$ cat config.mk
export PLATFORM = asap7
export DESIGN_NAME = dm_access_ctrl
export DESIGN_NICKNAME = d
export VERILOG_FILES = /design/src/rtl/dm_access_ctrl_pkg.sv /design/src/rtl/dm_access_ctrl_be_gen.sv /design/src/rtl/dm_access_ctrl.sv
export SDC_FILE = /design/constraint.sdc
export NUM_CORES = 1
export LEC_CHECK = 0
export BUFFER_PORTS_ARGS = -buffer_cell BUFx2_ASAP7_75t_R
export CAP_MARGIN = 20
export CORE_ASPECT_RATIO = 1.5
export CORE_MARGIN = 1
export CORE_UTILIZATION = 38
export CORNER = BC
export CTS_BUF_LIST = BUFx4_ASAP7_75t_R BUFx8_ASAP7_75t_R
export DETAILED_ROUTE_END_ITERATION = 10
export GPL_ROUTABILITY_DRIVEN = 0
export GPL_TIMING_DRIVEN = 0
export PLACE_DENSITY = 0.63
export SLEW_MARGIN = 0
export SYNTH_ARGS = -nofsm -noshare
export SYNTH_HDL_FRONTEND = slang
export SYNTH_SLANG_ARGS = --single-unit
$ cat constraint.sdc
# times in ps, capacitances in fF
create_clock -name clk -period 725 [get_ports clk]
set_input_delay 36.25 -clock clk [delete_from_list [all_inputs] [get_ports clk]]
set_output_delay 36.25 -clock clk [all_outputs]
set_load 2 [all_outputs]
$ cat src/rtl/dm_access_ctrl_pkg.sv
// Shared data-memory access constants and helpers.
// Type encodings are common with the load-data extender.
package dm_access_ctrl_pkg;

  localparam logic [2:0] DM_WORD   = 3'd0;
  localparam logic [2:0] DM_BYTE_S = 3'd1;
  localparam logic [2:0] DM_BYTE_U = 3'd2;
  localparam logic [2:0] DM_HALF_S = 3'd3;
  localparam logic [2:0] DM_HALF_U = 3'd4;

  function automatic logic is_byte(input logic [2:0] t);
    return (t == DM_BYTE_S) || (t == DM_BYTE_U);
  endfunction

  function automatic logic is_half(input logic [2:0] t);
    return (t == DM_HALF_S) || (t == DM_HALF_U);
  endfunction

  // Unknown encodings are treated as word accesses.
  function automatic logic is_aligned(input logic [2:0] t,
                                      input logic [1:0] a);
    logic ok;
    ok = 1'b1;
    if (is_half(t)) begin
      ok = (a[0] == 1'b0);
    end else if (!is_byte(t)) begin
      ok = (a == 2'b00);
    end
    return ok;
  endfunction

endpackage

$ cat src/rtl/dm_access_ctrl_be_gen.sv
// Byte-enable generation and store-lane steering.
module dm_be_gen
  import dm_access_ctrl_pkg::*;
(
  input  logic [2:0]  type_i,
  input  logic [1:0]  addr_low_i,
  input  logic [31:0] wdata_i,
  output logic [3:0]  be_o,
  output logic [31:0] wdata_o
);

  always_comb begin
    be_o    = 4'b1111;
    wdata_o = wdata_i;
    unique case (1'b1)
      is_byte(type_i): begin
        be_o    = 4'b0001 << addr_low_i;
        wdata_o = {4{wdata_i[7:0]}};
      end
      is_half(type_i): begin
        be_o    = addr_low_i[1] ? 4'b1100 : 4'b0011;
        wdata_o = {2{wdata_i[15:0]}};
      end
      default: begin
        be_o    = 4'b1111;
        wdata_o = wdata_i;
      end
    endcase
  end

endmodule

$ cat src/rtl/dm_access_ctrl.sv
// MEM-stage data-memory access controller: one bus
// transaction per load/store, with timeout and stall.
module dm_access_ctrl
  import dm_access_ctrl_pkg::*;
#(
  parameter int TIMEOUT_CYCLES = 255
) (
  input  logic        clk,
  input  logic        reset,
  input  logic        req_valid,
  input  logic        req_write,
  input  logic [2:0]  req_type,
  input  logic [31:0] req_addr,
  input  logic [31:0] req_wdata,
  output logic        stall,
  output logic        bus_req,
  output logic        bus_we,
  output logic [31:0] bus_addr,
  output logic [31:0] bus_wdata,
  output logic [3:0]  bus_be,
  input  logic        bus_ack,
  input  logic [31:0] bus_rdata,
  output logic        rd_valid,
  output logic [31:0] rd_data,
  output logic [2:0]  rd_type,
  output logic [1:0]  rd_addr_low,
  output logic        exc_adel,
  output logic        exc_ades,
  output logic        bus_err
);

  typedef enum logic [1:0] {
    S_IDLE,
    S_BUSY,
    S_DONE
  } state_t;

  localparam logic [7:0] TERM = 8'(TIMEOUT_CYCLES - 1);

  state_t      state_q;
  logic [7:0]  cnt_q;
  logic [2:0]  type_q;
  logic [1:0]  alow_q;
  logic        write_q;
  logic        bus_req_q;
  logic        bus_we_q;
  logic [31:0] bus_addr_q;
  logic [31:0] bus_wdata_q;
  logic [3:0]  bus_be_q;
  logic        rd_valid_q;
  logic [31:0] rd_data_q;
  logic [2:0]  rd_type_q;
  logic [1:0]  rd_alow_q;
  logic        bus_err_q;

  logic [3:0]  be_w;
  logic [31:0] wdata_w;
  logic        idle;
  logic        aligned;
  logic        accept;
  logic        misal;
  logic        term;

  dm_be_gen u_be_gen (
    .type_i     (req_type),
    .addr_low_i (req_addr[1:0]),
    .wdata_i    (req_wdata),
    .be_o       (be_w),
    .wdata_o    (wdata_w)
  );

  assign idle    = (state_q == S_IDLE);
  assign aligned = is_aligned(req_type, req_addr[1:0]);
  assign accept  = idle & req_valid & aligned;
  assign misal   = idle & req_valid & ~aligned;
  assign term    = (cnt_q == TERM);

  assign stall    = ~reset & (accept | (state_q == S_BUSY));
  assign exc_adel = ~reset & misal & ~req_write;
  assign exc_ades = ~reset & misal & req_write;

  always_ff @(posedge clk or posedge reset) begin
    if (reset) begin
      state_q     <= S_IDLE;
      cnt_q       <= '0;
      type_q      <= '0;
      alow_q      <= '0;
      write_q     <= 1'b0;
      bus_req_q   <= 1'b0;
      bus_we_q    <= 1'b0;
      bus_addr_q  <= '0;
      bus_wdata_q <= '0;
      bus_be_q    <= '0;
      rd_valid_q  <= 1'b0;
      rd_data_q   <= '0;
      rd_type_q   <= '0;
      rd_alow_q   <= '0;
      bus_err_q   <= 1'b0;
    end else begin
      rd_valid_q <= 1'b0;
      bus_err_q  <= 1'b0;
      unique case (state_q)
        S_IDLE: begin
          if (accept) begin
            state_q     <= S_BUSY;
            cnt_q       <= '0;
            type_q      <= req_type;
            alow_q      <= req_addr[1:0];
            write_q     <= req_write;
            bus_req_q   <= 1'b1;
            bus_we_q    <= req_write;
            bus_addr_q  <= {req_addr[31:2], 2'b00};
            bus_be_q    <= req_write ? be_w : 4'b1111;
            bus_wdata_q <= req_write ? wdata_w : 32'h0;
          end
        end
        S_BUSY: begin
          cnt_q <= cnt_q + 8'd1;
          // An ack on the terminal count still completes cleanly.
          if (bus_ack || term) begin
            state_q    <= S_DONE;
            bus_req_q  <= 1'b0;
            rd_valid_q <= ~write_q;
            bus_err_q  <= ~bus_ack;
            rd_type_q  <= type_q;
            rd_alow_q  <= alow_q;
            if (!write_q) begin
              rd_data_q <= bus_ack ? bus_rdata : 32'h0;
            end
          end
        end
        S_DONE: begin
          state_q <= S_IDLE;
        end
        default: begin
          state_q <= S_IDLE;
        end
      endcase
    end
  end

  assign bus_req     = bus_req_q;
  assign bus_we      = bus_we_q;
  assign bus_addr    = bus_addr_q;
  assign bus_wdata   = bus_wdata_q;
  assign bus_be      = bus_be_q;
  assign rd_valid    = rd_valid_q;
  assign rd_data     = rd_data_q;
  assign rd_type     = rd_type_q;
  assign rd_addr_low = rd_alow_q;
  assign bus_err     = bus_err_q;

endmodule

[After elaboration in Yosys (flattened, before gate mapping)]
Index checks and enable logic that the tools add are counted.
Storage, ports and cells
  logic and storage cells: 70
  flip-flop bits (word level): 122
Cells by class
  mux-type cells: 20
  shift operators: 1
  bitwise logic cells: 14
  equality and inequality tests: 8
  reduce and logical (&&, ||, !) cells: 12
  $add $sub $neg: 1
Operators with widths (number)
  $mux 32: 2
  $pmux 32 s2: 1
  $pmux 8 s2: 1
  $add 8x1->8 const B: 1
  $eq 8x8->1 const B: 1
  $mux 1: 8
  $mux 4: 2
  $mux 8: 1
  $pmux 4 s2: 1
  $reduce_and 2->1: 4
  $and 1x1->1: 7
  $eq 3x2->1 const B: 2
  $not 1->1: 6
  $reduce_and 3->1: 2
  $logic_not 2->1: 2
  $mux 2: 2
  $ne 2x1->1 const B: 2
  $pmux 2 s2: 1
  $shl 1x2->4 const A: 1
  $eq 3x1->1 const B: 1
  $eq 3x3->1 const B: 1
  $logic_or 1x1->1: 3
  $eq 2x1->1 const B: 1
  $pmux 1 s2: 1
  2 further kinds: 2

[Logic depth before layout (Yosys ltp)]
Gate-level depths: netlist (run 1).
  depth after elaboration: 8
  mapped depth: 8

[Hierarchy]
From an unflattened synthesis (run 1), not the netlist that was laid out.
Unflattened totals
  cell total of the unflattened synthesis: 691
  area, all modules: 103.824 µm²
Modules (own cells, without submodules)
  dm_access_ctrl: cells each 543, area each 89.288 µm², times used 1
  dm_be_gen: cells each 148, area each 14.536 µm², times used 1

[Least setup slack after synthesis (run 1)]
OpenSTA, ideal clock, no wires.
  kind: input-to-output
  from: in reset
  to: out exc_adel
  path buffers: 0
  path slack: 299.8 ps
  stages on the path: 3
  data arrival time: 388.9 ps
  required time: 688.8 ps
  cell sequence: INVx1 -> AND4x1 -> AND2x2
On the way
  cells in the longest elaborated chain, start to end: 3
Ends and longest elaborated chain
  from (decl): line dm_access_ctrl.sv:9  | input logic reset,
  $not 1->1: line dm_access_ctrl.sv:79  | assign exc_adel = ~reset & misal & ~req_write;
  $and 1x1->1 (2 in a row): line dm_access_ctrl.sv:79
  to (decl): line dm_access_ctrl.sv:27  | output logic exc_adel,
Every way passes these cells.

[Worst setup path in the final report (run 1)]
  from: reg state_q[1]
  to: out stall
On the way
  cells in the longest elaborated chain, start to end: 5
  elaborated cells on any way between the ends: 6
Ends and longest elaborated chain
  from (decl): line dm_access_ctrl.sv:40  | state_t state_q;
  from (signal assigned): line dm_access_ctrl.sv:84  | state_q <= S_IDLE;
  from (signal assigned): line dm_access_ctrl.sv:105  | state_q <= S_BUSY;
  from (signal assigned): line dm_access_ctrl.sv:121  | state_q <= S_DONE;
  $logic_not 2->1: line dm_access_ctrl.sv:72  | assign idle = (state_q == S_IDLE);
  $and 1x1->1 (2 in a row): line dm_access_ctrl.sv:74  | assign accept = idle & req_valid & aligned;
  $or 1x1->1 *: line dm_access_ctrl.sv:78  | assign stall = ~reset & (accept | (state_q == S_BUSY));
  $and 1x1->1 *: line dm_access_ctrl.sv:78
  to (decl): line dm_access_ctrl.sv:15  | output logic stall,
Mark *: on every way between the ends. The rest lies on a longest branch, timed or not.

==> impl_metrics.yaml, run 1 <==
outcome:
  status: "finished clean"
sta:
  period_needed_ps: 280.4
  rsz0062_at_grt: "no"
  slew_viol_final: 0
  fmax_mhz: 3566
  hold_ws_ps: 4.300
  worst_slew_pin_slew_ps: 118.5
  fin_tns_setup_ps: 0
  final_hold_viol_count: 0
  max-slew-margin-rel_pct: 62.98
  fin_worst_skew_ps: 3.679
  setup_viol: 0
  finalCritPeriodShare_pct: 38.68
clock_network:
  clock_path_buffers: 2
  cts_tree: "done"
  worstSkewPairLatency_ps: 58
  cts_setup_buffers: 0
  cts.sinks: 122
  cts_root_buf: "BUFx4"
  cts_buffers: 17
  cts.htree.levels: 4
  clkTransAtPathRegs_ps: 12
die:
  start_util_pct: 38.81
  die-area_um2: 290.8
  die_h_um: 20.39
  coreArea_um2: 220.8
  ios: 216
  num_rows: 67
  chipWidth_um: 14.26
global_routing:
  grt_pass1_vias: 6566
  gr-usage-all-layers_pct: 8.933
  grt-ovfl-total: 0
  grt_max_degree: 49
  grt_pass1_wl_um: 3280
setup_path:
  worstPathCellList: "AND3x1, INVx1, AO31x2, BUFx6f, AND2x2, NOR2x1, BUFx2"
  cp_max_fo: 10
  arrival_ps: 244
  worstRegToRegCells: 7
  cp-end-kind: "output pin"
  startpoint: "state_q[1]$_DFFE_PP0P_"
  crit_required_ps: 689
  path_class: "reg2out"
  crit_path_top_delay_cell: "DFFASRHQNx1"
  reg2reg_from: "cnt_q[1]$_DFFE_PP0P_"
  critPathLaunchType: "register"
  crit_path_max_incr_delay_ps: 55
route:
  route.detailed.drc: 0
  vias_per_cell: 5.862
  ant_nets: 0
  wl_m4_um: 194
  initialDrtViolationCount: 91
  wire_per_inst_um: 1.794
  wirelength_um: 2142
  routed-via-count: 6999
  wl_m2_um: 725
  drtPass1Iterations: 4
  wl_m3_um: 1094
layout:
  fin_util_pct: 55.71
  area_growth_pct: 43.54
  antenna_cells: 0
  layout.nets: 1152
  finalInstanceArea_um2: 123.0
  final_common_cell: "BUFx2"
  mostFrequentLayoutCells: "BUFx2 (337), DFFASRHQNx1 (122), TIEHIx1 (122), INVx1 (121), AO21x1 (51)"
  drive_above_1_share_pct: 52.74
min_path:
  min_path_type: "in2reg"
  hold_depth: 3
  hold_path_startpoint: "req_wdata[31]"
synth:
  yosys_warnings: 1
  seq_area_frac_synth_pct: 53.97
  synth_area_um2: 85.69
  ys_ff_latch: 122
  syn_area_per_cell_um2: 0.1462
  postSynthCellCount: 586
  ys_types: 32
flow_run:
  maxCapViolations: 0
power_and_ir_drop:
  p_leak_nw: 60.98
  vdd_drop_max_mv: 1.878
  p_per_area_nw_per_um2: 8303
place:
  postPlaceCellArea_um2: 111.0
  hpwlAfterDp_um: 1614
  portBuffers: 211
state kept, by name, summed over array words and instances, names as in the netlist, 3 cells and up:
signal     flops
bus_addr      30
cnt_q          8
rd_data       32
bus_wdata     32
bus_be         4
type_q         3
rd_type        3
where the power goes:
| part | switching (mW) | internal [mW] |
|---|---|---|
| logic | 0.197 | 0.213 |
| registers | 0.0324 | 0.351 |
| clock network | 0.0972 | 0.130 |
| total | 0.327 | 0.695 |
critical path: cells and delay by family, from the launching register on:
| family | cells | cell delay, ps |
|---|---|---|
| DFF | 1 | 55 |
| buffers and inverters | 3 | 47 |
| and+or+nand+nor | 3 | 57 |
| AOI/OAI and AO/OA | 1 | 24 |
worst paths after layout:
| kind | end | slack [ps] |
|---|---|---|
| min | bus_wdata[31]$_DFFE_PP0P_ | 4 |
| max | stall | 445 |
| min in group asynchronous | rd_data[12]$_DFFE_PP0P_ | 12 |
| max reg2reg | rd_data[22]$_DFFE_PP0P_ | 508 |
| min reg2reg | rd_type[0]$_DFFE_PP0P_ | 47 |
| max in group asynchronous | bus_wdata[22]$_DFFE_PP0P_ | 640 |
cell usage after synthesis, drive strengths merged:
library cell | instances | area, µm²
OR3 | 5 | 0.4374
BUF | 31 | 2.712
OA21 | 50 | 5.103
OR5 | 1 | 0.1166
OA211 | 7 | 0.8165
NAND2 | 18 | 1.633
AO21 | 52 | 4.564
XNOR2 | 3 | 0.4811
OR4 | 3 | 0.3062
AO221 | 3 | 0.4374
TIELO | 1 | 0.04374
INV | 123 | 5.409
TIEHI | 1 | 0.04374
AND3 | 28 | 2.449
DFFASRHQN | 122 | 46.25
AO31 | 1 | 0.2333
AND2 | 39 | 3.412
AOI21 | 3 | 0.3499
AND5 | 1 | 0.1166
NOR2 | 6 | 0.5249
AO22 | 41 | 5.803
OA31 | 2 | 0.4374
OAI21 | 1 | 0.1166
AND4 | 3 | 0.3062
OR2 | 41 | 3.587
metal layers:
| layer | global-route usage, % | vias up | share of wire [%] |
|---|---|---|---|
| M5 | 3.469 | 0 | 6.0 |
| M6 | 0 | 0 | 0 |
| M2 | 17.02 | 3765 | 34 |
| M7 | 0 | - | 0 |
| M4 | 4.113 | 126 | 9.1 |
| M1 | - | 2680 | - |
| M3 | 19.11 | 428 | 51 |
cells by family (layout without fill, tap and decap cells):
group | Yosys count | after routing | share of synthesized area, %
buffers and inverters | 154 | 506 | 9.478
AND/OR/NAND/NOR | 145 | 145 | 15.04
AO/OA/AOI/OAI | 160 | 160 | 20.84
other | 2 | 124 | 0.1021
flip-flops | 122 | 122 | 53.97
XOR/XNOR | 3 | 3 | 0.5615
per-stage QoR:
stage / setup WS (ps) / total power [mW] / cells
final: 444.6 / 1.021 / 1194
after floorplan: 299.8 / 0.6541 / 708
after detailed placement: 488.5 / 0.7868 / 1055
after global placement: 187.7 / 0.7865 / 1053
after CTS: 441.8 / 1.024 / 1162
after global routing: 429.6 / 1.056 / 1194
what timing repair did:
| item | 4_1_cts | 5_1_grt |
|---|---|---|
| resized for setup | 0 | 0 |
| hold buffers | 76 | 32 |
| hold endpoints to repair | 60 | 32 |
cell type report:
class                   instances  area (µm²)
fillers                      1243       97.77
flip-flops and latches        122       46.25
multi-input cells             308       31.23
repair buffers                321       23.90
inverters                     123       5.438
tie cells                     124       5.424
well taps                     134       3.907
clock buffers                  22       3.558
plain buffers                  31       2.712
clock inverters                 9      0.5832
Power figures use the tool's default switching activity.
==> run 2: changes to the inputs <==
Settings changed: ABC_AREA set to 1, PLACE_DENSITY 0.63 to 0.64.
Clock period 725 ps to 248 ps, I/O delays scaled along.
==> run 2 against run 1 <==
Register-to-register slack worse by 490 ps. Wire length is 30% higher. Clock power rose to 3.3 times the previous value. Via count rose by 30%. Total power rose to 3.4 times the previous value. Sequential power rose to 3.0 times the previous value. Clock-buffer cell count up 6. Final cell count up 36%. Sequential share of layout area decreased by 7.9 points. Setup slack worse by 430 ps. Largest power group unchanged.
==> impl_metrics.yaml, run 2 <==
die:
  ios: 216
  die-area_um2: 335.9
  die_h_um: 21.95
  coreArea_um2: 260.8
  start_util_pct: 38.67
  chipWidth_um: 15.30
  num_rows: 73
route:
  routed-via-count: 9087
  initialDrtViolationCount: 85
  route.detailed.drc: 0
  drtPass1Iterations: 3
  wirelength_um: 2781
  ant_nets: 0
  vias_per_cell: 5.602
  wire_per_inst_um: 1.715
min_path:
  hold_path_startpoint: "req_wdata[15]"
  min_path_type: "in2reg"
setup_path:
  critPathLaunchType: "input pin"
  path_class: "in2out"
  r2r_slack_ps: 18
  crit_required_ps: 236
  startpoint: "req_type[0]"
  worstRegToRegCells: 8
  r2r-end: "rd_data[27]$_DFFE_PP0P_"
  reg2reg_from: "cnt_q[2]$_DFFE_PP0P_"
  arrival_ps: 226
  cp_max_fo: 10
  cp-end-kind: "output pin"
  crit_end: "exc_adel"
clock_network:
  clkTransAtPathRegs_ps: 11
  cts_root_buf: "BUFx4"
  cts.htree.levels: 4
  cts_resized: 0
  worstSkewPairLatency_ps: 58
  cts.sinks: 122
  clock_path_buffers: 2
  cts_buffers: 17
  cts_tree: "done"
synth:
  seq_area_frac_synth_pct: 45.86
  syn_area_per_cell_um2: 0.1301
  ys_top_cells_by_count: "INVx1 (233), OAI21x1 (218), DFFASRHQNx1 (122)"
  synth_ff_type: "DFFASRHQNx1"
  synth_async_sr_flop_share_pct: 100.0
  ys_types: 21
  synth_area_um2: 100.9
  ys_ff_latch: 122
  yosys_warnings: 1
  yosysTopAreaCellShare_pct: 45.86
  synth_area_leaders: "DFFASRHQNx1 (46%), OAI21x1 (25%), INVx1 (10%), OR4x1 (3.2%), NOR2x1 (2.7%)"
  yosysMostFrequentCell: "INVx1"
  synth_area_leader_cell: "DFFASRHQNx1"
  postSynthCellCount: 775
sta:
  fin_worst_skew_ps: 3.158
  final_hold_viol_count: 0
  fmax_mhz: 4202
  period_needed_ps: 238.0
  worst_slew_pin_slew_ps: 100.4
  max-slew-margin-rel_pct: 68.64
  slew_viol_final: 0
  hold_ws_ps: 3.609
  finalCritPeriodShare_pct: 95.97
  setup_viol: 0
  fin_tns_setup_ps: 0
layout:
  fin_cells: 1622
  nFillCells: 1392
  fin_util_pct: 59.73
  layout.nets: 1570
  drive_above_1_share_pct: 43.83
  final_common_cell: "BUFx2"
  mostFrequentLayoutCells: "BUFx2 (578), INVx1 (232), OAI21x1 (218), DFFASRHQNx1 (122), TIEHIx1 (122)"
  antenna_cells: 0
  area_growth_pct: 54.45
outcome:
  status: "finished clean"
global_routing:
  grt-ovfl-total: 0
  grt_pass1_vias: 8663
  gr-usage-all-layers_pct: 10.15
  grt_pass1_wl_um: 4286
  grt_max_degree: 46
power_and_ir_drop:
  vdd_drop_max_mv: 5.662
  p_per_area_nw_per_um2: 22140
  total_power_mw: 3.449
  p_leak_nw: 70.98
place:
  portBuffers: 212
  dp.cells: 1257
  hpwlAfterDp_um: 1950
flow_run:
  maxCapViolations: 0
-- run 2: cell count changes after synthesis, moves of 29 or more --
cell | previous run | this run
OA21x2 | 50 | 4
OR2x2 | 41 | 0
AO22x2 | 29 | 0
OAI21x1 | 1 | 218
INVx1 | 122 | 233
OR4x1 | 3 | 32
AO21x1 | 51 | 14
-- run 2: worst min path at each step --
stage                                      to  slack (ps)  cells after the start
floorplan            bus_addr[10]$_DFFE_PP0P_          13                      2
global placement     bus_addr[10]$_DFFE_PP0P_          25                      3
detailed placement   bus_addr[22]$_DFFE_PP0P_          26                      3
CTS                   rd_data[29]$_DFFE_PP0P_         -27                      4
global route        bus_wdata[15]$_DFFE_PP0P_     -0.0004                      6
finish              bus_wdata[15]$_DFFE_PP0P_           4                      6
-- run 2: cells by family after synthesis --
family,synth area share [%]
AOI/OAI and AO/OA,28.57
buffers and inverters,13.86
DFF,45.86
other,0.08674
and+or+nand+nor,11.62
-- run 2: worst max-delay path: stages --
cell and delay, ps:
BUFx2 16, INVx2 11, NAND2x2 20, NAND2x2 28, INVx1 12, AOI21x1 23, BUFx3 28, BUFx3 26
AND4x1 25, BUFx2 17
-- run 2: repair_timing --
action,CTS,global route
setup buffers,0,6
endpoints found under the setup margin,0,1
hold buffers,259,71
hold endpoints to repair,147,36
-- run 2: through the flow --
stage	instance area [µm²]	worst slack [ps]
6_report	155.8	9.994
2_1_floorplan	106.2	41.48
3_5_place_dp	126.6	8.954
3_3_place_gp	125.9	-43.23
4_1_cts	150.1	6.516
5_1_grt	155.8	-0.01016
-- run 2: power breakdown --
| group | switching [mW] | internal, mW |
|---|---|---|
| sequential | 0.136 | 1.02 |
| clock | 0.272 | 0.467 |
| combinational | 0.878 | 0.675 |
| total | 1.29 | 2.16 |
-- run 2: cell type report --
class	count	area [µm²]	area share (%)
Inverter	235	10.34	6.637
Sequential cell	122	46.25	29.69
Multi-Input combinational cell	368	40.53	26.02
Tap cell	146	4.257	2.733
Clock inverter	1	0.07290	0.04680
Timing Repair Buffer	550	40.68	26.12
Clock buffer	28	4.534	2.911
Tie cell	124	5.424	3.482
Buffer	48	3.674	2.359
-- run 2: per-layer routing --
metal	vias up	GRT usage [%]	wire (µm)
M1	3641	-	-
M2	4850	18.80	869
M3	478	23.30	1547
M4	118	3.681	266
M5	0	3.284	98
M6	0	0	0
M7	-	0	0
